File: src/rtl/reg_write_arbiter_pkg.sv
// Shared types and helpers for the round-robin register write arbiter.
package arb_pkg;

  typedef enum logic {
    ST_IDLE  = 1'b0,
    ST_GRANT = 1'b1
  } arb_state_e;

  // Index width for N requesters; never below 1 so N==1 still has a legal vector.
  function automatic int arb_clog2(input int v);
    int r;
    r = 0;
    while ((1 << r) < v) r++;
    return (r < 1) ? 1 : r;
  endfunction

endpackage

File: src/rtl/reg_write_arbiter_if.sv
// Requester-side bus of the shared register arbiter; lock exists only when ARB_LOCK_EN is defined.
interface reg_write_arbiter_if #(
  parameter int N = 4,
  parameter int W = 8
);
  logic [N-1:0]   req;
  logic [N*W-1:0] wdata;
`ifdef ARB_LOCK_EN
  logic [N-1:0]   lock;
`endif
  logic [N-1:0]   gnt;
  logic           busy;
  logic [W-1:0]   q;

`ifdef ARB_LOCK_EN
  modport master (output req, wdata, lock, input gnt, busy, q);
  modport slave  (input req, wdata, lock, output gnt, busy, q);
`else
  modport master (output req, wdata, input gnt, busy, q);
  modport slave  (input req, wdata, output gnt, busy, q);
`endif
endinterface

File: src/rtl/reg_write_arbiter_rr_pick.sv
// Combinational round-robin picker: first set request at or after ptr, wrapping modulo N.
module reg_write_arbiter_rr_pick #(
  parameter int N  = 4,
  parameter int PW = 2
) (
  input  logic [N-1:0]  req,
  input  logic [PW-1:0] ptr,
  output logic [N-1:0]  onehot,
  output logic [PW-1:0] idx,
  output logic          any
);
  logic [2*N-1:0] dbl;
  int             sel;

  // Lower copy is masked below ptr, so the lowest set bit of the doubled vector is the winner.
  always_comb begin
    dbl = {req, req};
    for (int i = 0; i < N; i++) begin
      if (i < int'(ptr)) dbl[i] = 1'b0;
    end
    sel = 0;
    for (int i = 2*N-1; i >= 0; i--) begin
      if (dbl[i]) sel = i;
    end
    any    = |req;
    idx    = PW'(sel % N);
    onehot = any ? (N'(1) << idx) : '0;
  end

endmodule

File: src/rtl/reg_write_arbiter.sv
// Round-robin write arbiter owning one shared W-bit register; ARB_LOCK_EN adds per-requester grant hold.
//   state    | meaning
//   ST_IDLE  | no grant, q holds, waiting for any req
//   ST_GRANT | gnt one-hot on winner, q loads winner's wdata at the edge
module reg_write_arbiter
  import arb_pkg::*;
#(
  parameter int N = 4,
  parameter int W = 8
) (
  input  logic               clk,
  input  logic               reset,
  reg_write_arbiter_if.slave bus
);
  localparam int PW = arb_clog2(N);

  arb_state_e    state, state_n;
  logic [N-1:0]  gnt, gnt_n;
  logic [PW-1:0] ptr, ptr_n, win, win_n;
  logic [PW-1:0] ptr_after, pick_ptr, pick_idx;
  logic [N-1:0]  pick_req, pick_oh;
  logic          pick_any, hold, q_we;
  logic [W-1:0]  q;

  assign ptr_after = (win == PW'(N-1)) ? '0 : win + 1'b1;

`ifdef ARB_LOCK_EN
  assign hold = bus.lock[win];
`else
  assign hold = 1'b0;
`endif

  // During a grant the current winner is masked and the search starts past it.
  always_comb begin
    pick_req = bus.req;
    pick_ptr = ptr;
    if (state == ST_GRANT) begin
      pick_req = bus.req & ~gnt;
      pick_ptr = ptr_after;
    end
  end

  reg_write_arbiter_rr_pick #(.N(N), .PW(PW)) u_pick (
    .req    (pick_req),
    .ptr    (pick_ptr),
    .onehot (pick_oh),
    .idx    (pick_idx),
    .any    (pick_any)
  );

  always_comb begin
    state_n = state;
    gnt_n   = gnt;
    win_n   = win;
    ptr_n   = ptr;
    q_we    = 1'b0;
    case (state)
      ST_IDLE: begin
        gnt_n = '0;
        if (pick_any) begin
          state_n = ST_GRANT;
          gnt_n   = pick_oh;
          win_n   = pick_idx;
        end
      end
      ST_GRANT: begin
        q_we = 1'b1;
        if (!hold) begin
          ptr_n = ptr_after;
          if (pick_any) begin
            gnt_n = pick_oh;
            win_n = pick_idx;
          end else begin
            state_n = ST_IDLE;
            gnt_n   = '0;
          end
        end
      end
      default: begin
        state_n = ST_IDLE;
        gnt_n   = '0;
      end
    endcase
  end

  always_ff @(posedge clk) begin
    if (!reset) begin
      state <= ST_IDLE;
      gnt   <= '0;
      win   <= '0;
      ptr   <= '0;
      q     <= '0;
    end else begin
      state <= state_n;
      gnt   <= gnt_n;
      win   <= win_n;
      ptr   <= ptr_n;
      if (q_we) q <= bus.wdata[int'(win)*W +: W];
    end
  end

  assign bus.gnt  = gnt;
  assign bus.busy = |gnt;
  assign bus.q    = q;

endmodule

File: src/flat_wrapper.sv
// flat-port wrapper written by rule: the top's interface ports become plain ports
module reg_write_arbiter_flat import arb_pkg::*;
#(
  parameter int N = 4,
  parameter int W = 8
)
  (clk, reset, bus_req, bus_wdata, bus_gnt, bus_busy, bus_q);
  reg_write_arbiter_if #(.N(N), .W(W)) bus_i ();
  input  logic clk;
  input  logic reset;
  input wire logic [$bits(bus_i.req)-1:0] bus_req;
  input wire logic [$bits(bus_i.wdata)-1:0] bus_wdata;
  output wire logic [$bits(bus_i.gnt)-1:0] bus_gnt;
  output wire logic [$bits(bus_i.busy)-1:0] bus_busy;
  output wire logic [$bits(bus_i.q)-1:0] bus_q;
  assign bus_i.req = bus_req;
  assign bus_i.wdata = bus_wdata;
  assign bus_gnt = bus_i.gnt;
  assign bus_busy = bus_i.busy;
  assign bus_q = bus_i.q;
  reg_write_arbiter #(.N(N), .W(W)) u_core (.clk(clk), .reset(reset), .bus(bus_i));
endmodule
File: config.mk
export PLATFORM = asap7
export DESIGN_NAME = reg_write_arbiter_flat
export DESIGN_NICKNAME = d
export VERILOG_FILES = /design/src/rtl/reg_write_arbiter_pkg.sv /design/src/rtl/reg_write_arbiter_if.sv /design/src/rtl/reg_write_arbiter_rr_pick.sv /design/src/rtl/reg_write_arbiter.sv /design/src/flat_wrapper.sv
export SDC_FILE = /design/constraint.sdc
export NUM_CORES = 1
export LEC_CHECK = 0
export BUFFER_PORTS_ARGS = -buffer_cell BUFx2_ASAP7_75t_R
export CORE_UTILIZATION = 40
export CORNER = TC
export DETAILED_ROUTE_END_ITERATION = 8
export HOLD_SLACK_MARGIN = 2.0
export PLACE_DENSITY = 0.68
export SKIP_LAST_GASP = 1
export SYNTH_ARGS = -nofsm -noshare
export SYNTH_HDL_FRONTEND = slang
export SYNTH_SLANG_ARGS = --single-unit
File: constraint.sdc
# times in ps, capacitances in fF
create_clock -name clk -period 320 [get_ports clk]
set_clock_uncertainty 5 [all_clocks]
set_input_delay 32 -clock clk [delete_from_list [all_inputs] [get_ports clk]]
set_output_delay 32 -clock clk [all_outputs]
set_load 2 [all_outputs]
# Yosys cells after proc, flatten, opt, wreduce, memory -nomap -nowiden
# Index checks and enable logic that the tools add are counted.
[totals]
register_bits = 17
in_bits = 38
output_inout_bits = 13
word_cells = 33
[op_classes]
n_addsub = 1
order_cmp = 3
n_eq_ne = 1
n_shift = 2
muxes = 16
n_bitwise = 2
reduce_logical = 3
[ops]
columns = ["operator", "n"]
rows = [
  ["$shiftx A32 B6 Y8", 1],
  ["$mux W2", 10],
  ["$reduce_or A4 Y1", 2],
  ["$mux W1", 5],
  ["$and A4 B4 Y4", 1],
  ["$lt A1 B2 Y1 const A", 2],
  ["$mux W4", 1],
  ["$not A4 Y4", 1],
  ["$shl A1 B2 Y4 const A", 1],
  ["$add A2 B1 Y2 const B", 1],
  ["$eq A2 B2 Y1 const B", 1],
  ["$lt A2 B2 Y1 const A", 1],
  ["$reduce_and A2 Y1", 1],
]

# Longest topological paths before layout
# Gate-level depths: netlist of the first run.
[depth]
word_depth = 11
ltp_mapped = 7
mapped_depth_nobuf = 6

# Modules after synthesis
# From an unflattened synthesis of the first run, not the netlist that was laid out.
[hier_totals]
hier_cells = 145
area_unflattened_um2 = 17.175
[modules_own_cells]
columns = ["module", "n_inst", "cells_per_inst", "area_per_inst_um2", "seq_area_each_um2"]
rows = [
  ["reg_write_arbiter", 1, 114, 13.807, 4.957],
  ["reg_write_arbiter_rr_pick", 1, 31, 3.368, 0.000],
]

# Worst setup path after synthesis of the first run
# Ideal clock, no wire load.
[synth_path]
path_type = "register to register"
from = "register u_core.state"
to = "register u_core.win[0]"
setup_ps = 17.9
arrival_time_ps = 234.8
setup_slack_ps = 62.3
path_stages_with_launch = 8
path_buffers = 1
synth_period_minus_slack_ps = 257.7
cell_sequence = "DFFHQNx1 BUFx6f OA21x2 OA211x2 AO21x1 AO32x1 AOI21x1 OA21x2"
[synth_via]
elab_chain_len = 8
elab_cells_between_ends = 16
cone_classes = "order compare (3); mux (12); reduce/logical (1)"
[synth_lines]
columns = ["element", "line", "source"]
rows = [
  ["start: declaration", "reg_write_arbiter.sv:17", "arb_state_e state, state_n;"],
  ["start signal: assignment", "reg_write_arbiter.sv:94", "state <= state_n;"],
  ["$mux W4", "reg_write_arbiter.sv:37", "if (state == ST_GRANT) begin"],
  ["$mux W2 (6 in a row)", "reg_write_arbiter_rr_pick.sv:23", "if (dbl[i]) sel = i;"],
  ["$mux W2", "reg_write_arbiter.sv:60, reg_write_arbiter.sv:70", ""],
  ["end signal: assignment", "reg_write_arbiter.sv:96", "win <= win_n;"],
  ["end: declaration", "reg_write_arbiter.sv:19", "logic [PW-1:0] ptr, ptr_n, win, win_n;"],
]
# Several ways; a longest one is shown, not always the timed one. The select of a mux whose other input is x is not followed.
# A chain may end at the register's enable or synchronous reset.

# Final worst setup path of the first run
# Same ends and word-level chain as after synthesis.

==> reports/results.ini, run 1 <==
[status]
status = finished clean

[detailed_routing]
vias_per_cell = 5.83
first_pass_iters = 3
wl_per_cell_um = 1.57
vias = 1387
drc_errors = 0
drt_iter0_markers = 30
ant_nets = 0
wirelength_um = 373

[global_routing]
grt.total_usage_pct = 6.93
grt_pass1_wl_um = 608
grt_overflow = 0
grt_max_degree = 19
first_global_vias = 1475

[power]
p_leak_nw = 17.6
power.total_mw = 0.202
p_sw_share_pct = 32.1
power_frac_clock_pct = 15.9
pwr-share-seq_pct = 38.4
internal_power_mw = 0.137
p_per_area_mw_per_mm2 = 9470
vdd_drop_max_mv = 2.58
p_comb_share_pct = 45.7
power.switching_mw = 0.0649

[final_layout]
drive_gt1_share_pct = 61.5
finalNetCount = 231
synthToLayoutAreaGrowth_pct = 30.8
diodes = 0
finish.utilization_pct = 54.4
regArea_sq_um = 4.96
n_fill_cell = 230
multi_input_area_sq_um = 9.93

[placed_design]
dp_slack_ps = 43.7
port_buffers = 50
dp_hpwl_um = 311
gp_congestion = 0.489

[clock_tree]
clk-insertion-delay-late_ps = 44
cts-resized-gates = 0
clock_path_buffers = 2
cts_tree = done
cts-buffers-inserted = 3
cts.htree.levels = 1
root_buffer = BUFx2
ctsHoldBuffers = 0
cts.sinks = 17
clkTransAtPathRegs_ps = 29
postCtsSetupRepairBufs = 0

[setup_path]
cpMostUsedCell = OA21x2
end_kind = flip-flop
slowest_stage = DFFHQNx1
crit_type = reg2reg
crit_required_ps = 352
cp_slowest_stage_delay_ps = 65
crit_path_max_fanout = 18
crit_path_start = u_core.state
crit_path_cell_trace = BUFx6f > OA21x2 > OA211x2 > AO21x1 > AO32x1 > AOI21x1 > OA21x2
timing.rr.start = u_core.state
cp.arrival_ps = 308
start_kind = flip-flop

[synthesis]
synth_fa_ha_area_share_pct = 0
synth_compound_area_share_pct = 38.9
ys.flop_type = DFFHQNx1
yosysSeqAreaShare_pct = 30.4
synthDistinctLibCells = 21
synth.most_common_cell = OA21x2
post_synth_xor_area_fraction_pct = 0.982
yosys.area.top_type = DFFHQNx1
syn_nets = 179
netlist_instances = 141
synth_simple_gate_area_share_pct = 20.9
synthArstFlopShare_pct = 0
yosys-top-cells-area = DFFHQNx1 30%, OA21x2 14%, AO21x1 11%
synth_comb_area_leader = compound AO/OA/AOI/OAI gates
synth.avg_cell_area_sq_um = 0.116
yosysWarningCount = 1
ys_ff_latch = 17
netlist_top_cells_count = 22 x OA21x2, 20 x AO21x1, 18 x AND2x2, 18 x INVx1, 17 x DFFHQNx1
synth_top_cell_area_share_pct = 30.4
synth_area_sq_um = 16.3

[timing]
fin_setup_tns_ps = 0
hold_viol = 0
rsz0062_at_grt = false
finalCriticalPeriod_ps = 276
fmax_mhz = 3620
relSlewSlack_pct = 76.5
worst_pin_slew_ps = 75.0
whs_ps = 15.8
drv_slew = 0
setup_viol = 0
fin_ws_ps = 43.5
fin_crit_sh_pct = 86.4

[floorplanning]
rows = 23
die_w_um = 8.39
initial_core_util_pct = 41.6
coreArea_sq_um = 39.2
dieArea_sq_um = 70.4
die_y_um = 8.39
io_pins = 51

[hold_path]
hp-start = reset
hold_class = in2reg

[flow_run]
cap_violations = 0

==> power groups by stage <==
stage	Clock (mW)	Sequential, mW	Combinational, mW
global route	0.0348	0.0781	0.0971
floorplan	0	0.0802	0.0712
finish	0.0322	0.0776	0.0924
global placement	0	0.0803	0.0916
CTS	0.0326	0.0777	0.0931
detailed placement	0	0.0804	0.0926
==> flip-flops by register name, summed over array words and instances (netlist names) <==
| name | flops |
|---|---|
| u_core.bus.gnt | 4 |
| u_core.ptr | 2 |
| u_core.bus.q | 8 |
| u_core.state | 1 |
| u_core.win | 2 |
==> stage by stage <==
step / instance area, sq um / std cells
floorplan: 16.3 / 141
global placement: 21.1 / 234
detailed placement: 21.1 / 234
global route: 21.4 / 238
CTS: 21.4 / 238
finish: 21.4 / 238
==> logic make-up (layout without fill, tap and decap cells) <==
| logic type | count (synthesis) | after routing |
|---|---|---|
| AO/OA/AOI/OAI | 60 | 60 |
| AND/OR/NAND/NOR | 38 | 38 |
| buffers and inverters | 25 | 76 |
| flip-flops | 17 | 17 |
| XOR/XNOR | 1 | 1 |
==> per-layer routing <==
| layer | up-vias | routed length, um | GRT usage (%) |
|---|---|---|---|
| M1 | 583 | - | - |
| M2 | 687 | 123 | 12.6 |
| M3 | 75 | 178 | 14.0 |
| M4 | 42 | 28 | 2.10 |
| M5 | 0 | 43 | 5.55 |
| M6 | 0 | 0 | 0 |
| M7 | - | 0 | 0 |
==> cell usage in the layout (no fill, tap or decap), drive strengths merged, types with 2 or more instances in the layout <==
| master | netlist | final |
|---|---|---|
| DFFHQN | 17 | 17 |
| AOI211 | 3 | 3 |
| BUF | 7 | 58 |
| INV | 18 | 18 |
| AO32 | 2 | 2 |
| OA211 | 9 | 9 |
| NAND2 | 4 | 4 |
| OAI21 | 2 | 2 |
| OA21 | 22 | 22 |
| AND2 | 18 | 18 |
| OR2 | 10 | 10 |
| AO21 | 20 | 20 |
| OR3 | 2 | 2 |
==> worst max-delay path, delay by kind of cell, from the launching register on <==
kind / cells / cell delay (ps)
AOI/OAI and AO/OA: 6 / 165
buffers and inverters: 1 / 32
DFF: 1 / 65
==> cell type report <==
type                    instances  area share, %
clock buffers                   4           1.37
well taps                      46           6.28
repair buffers                 54           19.0
inverters                      18           3.69
flip-flops and latches         17           23.2
multi-input cells              99           46.5
==> final timing paths <==
| kind | slack, ps | to | cells after the start |
|---|---|---|---|
| max | 44 | u_core.win[0] | 7 |
| min | 16 | u_core.win[0] | 2 |
| max reg2reg | 44 | u_core.win[0] | 7 |
| min reg2reg | 65 | u_core.bus.q[4] | 1 |
Note: power is estimated with default switching activity, not from simulation.
==> run 2: changes to the inputs <==
--- a/config.mk
+++ b/config.mk
@@ -5,12 +5,11 @@
 export SDC_FILE = /design/constraint.sdc
 export NUM_CORES = 1
 export LEC_CHECK = 0
-export BUFFER_PORTS_ARGS = -buffer_cell BUFx2_ASAP7_75t_R
 export CORE_UTILIZATION = 40
 export CORNER = TC
 export DETAILED_ROUTE_END_ITERATION = 8
+export DONT_BUFFER_PORTS = 1
 export HOLD_SLACK_MARGIN = 2.0
-export PLACE_DENSITY = 0.68
 export SKIP_LAST_GASP = 1
 export SYNTH_ARGS = -nofsm -noshare
 export SYNTH_HDL_FRONTEND = slang
==> reports/results.ini, run 2 (synthesis gave the netlist of run 1 again) <==
[final_layout]
final_cell_mix = 22 x OA21x2, 20 x AO21x1, 18 x INVx1, 18 x AND2x2, 17 x DFFHQNx1
regArea_sq_um = 4.96
top_register = u_core.bus.q
final_common_cell = OA21x2
synthToLayoutAreaGrowth_pct = 9.91
largest_reg_flops = 8
finish.utilization_pct = 45.7
drive_gt1_share_pct = 48.6
diodes = 0
top_regs = u_core.bus.q (8), u_core.bus.gnt (4)
multi_input_area_sq_um = 9.93
n_fill_cell = 219
finalNetCount = 183

[timing]
rsz0062_at_grt = false
fin_setup_tns_ps = 0
finalCriticalPeriod_ps = 278
fmax_mhz = 3590
worst_pin_slew_ps = 72.4
fin_crit_sh_pct = 87.0
drv_slew = 0
fin_ws_ps = 41.7
setup_viol = 0
whs_ps = 11.5
hold_viol = 0
relSlewSlack_pct = 77.4

[power]
p_per_area_mw_per_mm2 = 11100
vdd_drop_max_mv = 2.45
p_leak_nw = 14.2

[floorplanning]
rows = 23
initial_core_util_pct = 41.6
dieArea_sq_um = 70.4
die_w_um = 8.39
coreArea_sq_um = 39.2
die_y_um = 8.39
io_pins = 51

[global_routing]
grt_max_degree = 19
grt.total_usage_pct = 6.25
grt_pass1_wl_um = 532
first_global_vias = 1215
grt_overflow = 0

[clock_tree]
clk-insertion-delay-late_ps = 45
clkTransAtPathRegs_ps = 32
cts_tree = done
root_buffer = BUFx2
cts.sinks = 17
cts.htree.levels = 1
clock_path_buffers = 2
cts-buffers-inserted = 3

[detailed_routing]
wirelength_um = 346
wl_m3_um = 152
wl_m2_um = 112
first_pass_iters = 4
vias_per_cell = 6.49
drt_iter0_markers = 31
vias = 1234
dr_wl_m4_um = 44
ant_nets = 0
drc_errors = 0
wl_per_cell_um = 1.82

[flow_run]
cap_violations = 0

[placed_design]
port_buffers = 0
gp_congestion = 0.506
dp_slack_ps = 46.2
dp_hpwl_um = 279

[setup_path]
crit_required_ps = 349
start_kind = flip-flop
cp.arrival_ps = 308
end_kind = flip-flop
crit_path_max_fanout = 12
crit_type = reg2reg

[status]
status = finished clean

[hold_path]
hold_class = in2reg

[run 2: changes by cell type in the layout (fill, tap and decap cells not counted)]
cell	before	now
BUFx3	3	5
BUFx10	0	1
BUFx2	54	4
BUFx6f	1	0
[run 2: area by class of cell]
type / count / area share (%)
multi-input cells: 99 / 55.3
clock buffers: 4 / 2.36
flip-flops and latches: 17 / 27.6
inverters: 18 / 4.39
repair buffers: 6 / 2.84
well taps: 46 / 7.47
[run 2: per-stage QoR]
stage          cells  power [mW]  cell area, sq um
3_5_place_dp     185       0.157              17.5
5_1_grt          190       0.205              17.9
2_1_floorplan    141       0.151              16.3
4_1_cts          190       0.199              17.9
3_3_place_gp     185       0.156              17.5
6_report         190       0.198              17.9
[run 2: final timing paths]
check	slack (ps)	cells past startpoint	start	endpoint
worst max-delay path	42	6	u_core.state	u_core.win[0]
worst min-delay path	11	3	bus_req[1]	u_core.bus.gnt[1]
worst max register to register	42	6	u_core.state	u_core.win[0]
worst min register to register	80	3	u_core.ptr[0]	u_core.ptr[0]
[run 2: critical path, cell delays in order, from the launching register on]
cell	delay [ps]
DFFHQNx1	83
BUFx3	43
OA211x2	35
AO21x1	22
AO32x1	35
AOI21x1	19
OA21x2	24
[run 2: power by group]
group          leakage (nW)  switching (mW)  total [mW]  internal [mW]
Combinational          9.79          0.0362      0.0771         0.0409
Clock                 0.512          0.0206      0.0433         0.0227
Sequential             3.85         0.00494      0.0779         0.0730
Total                  14.2          0.0617       0.198          0.137
[run 2: timing repair]
action                                 CTS  global route
endpoints found under the hold margin   13             0
resized for setup                        0             0
setup buffers                            0             0
hold buffers                             1             0
[run 2: layer usage]
metal  vias to the layer above  share of wire, %  track usage (%)
M7                           -                 0                0
M6                           0                 0                0
M5                           0                10             3.84
M4                          36                13             2.94
M3                          87                44             12.0
M2                         624                32             12.1
M1                         487                 -                -
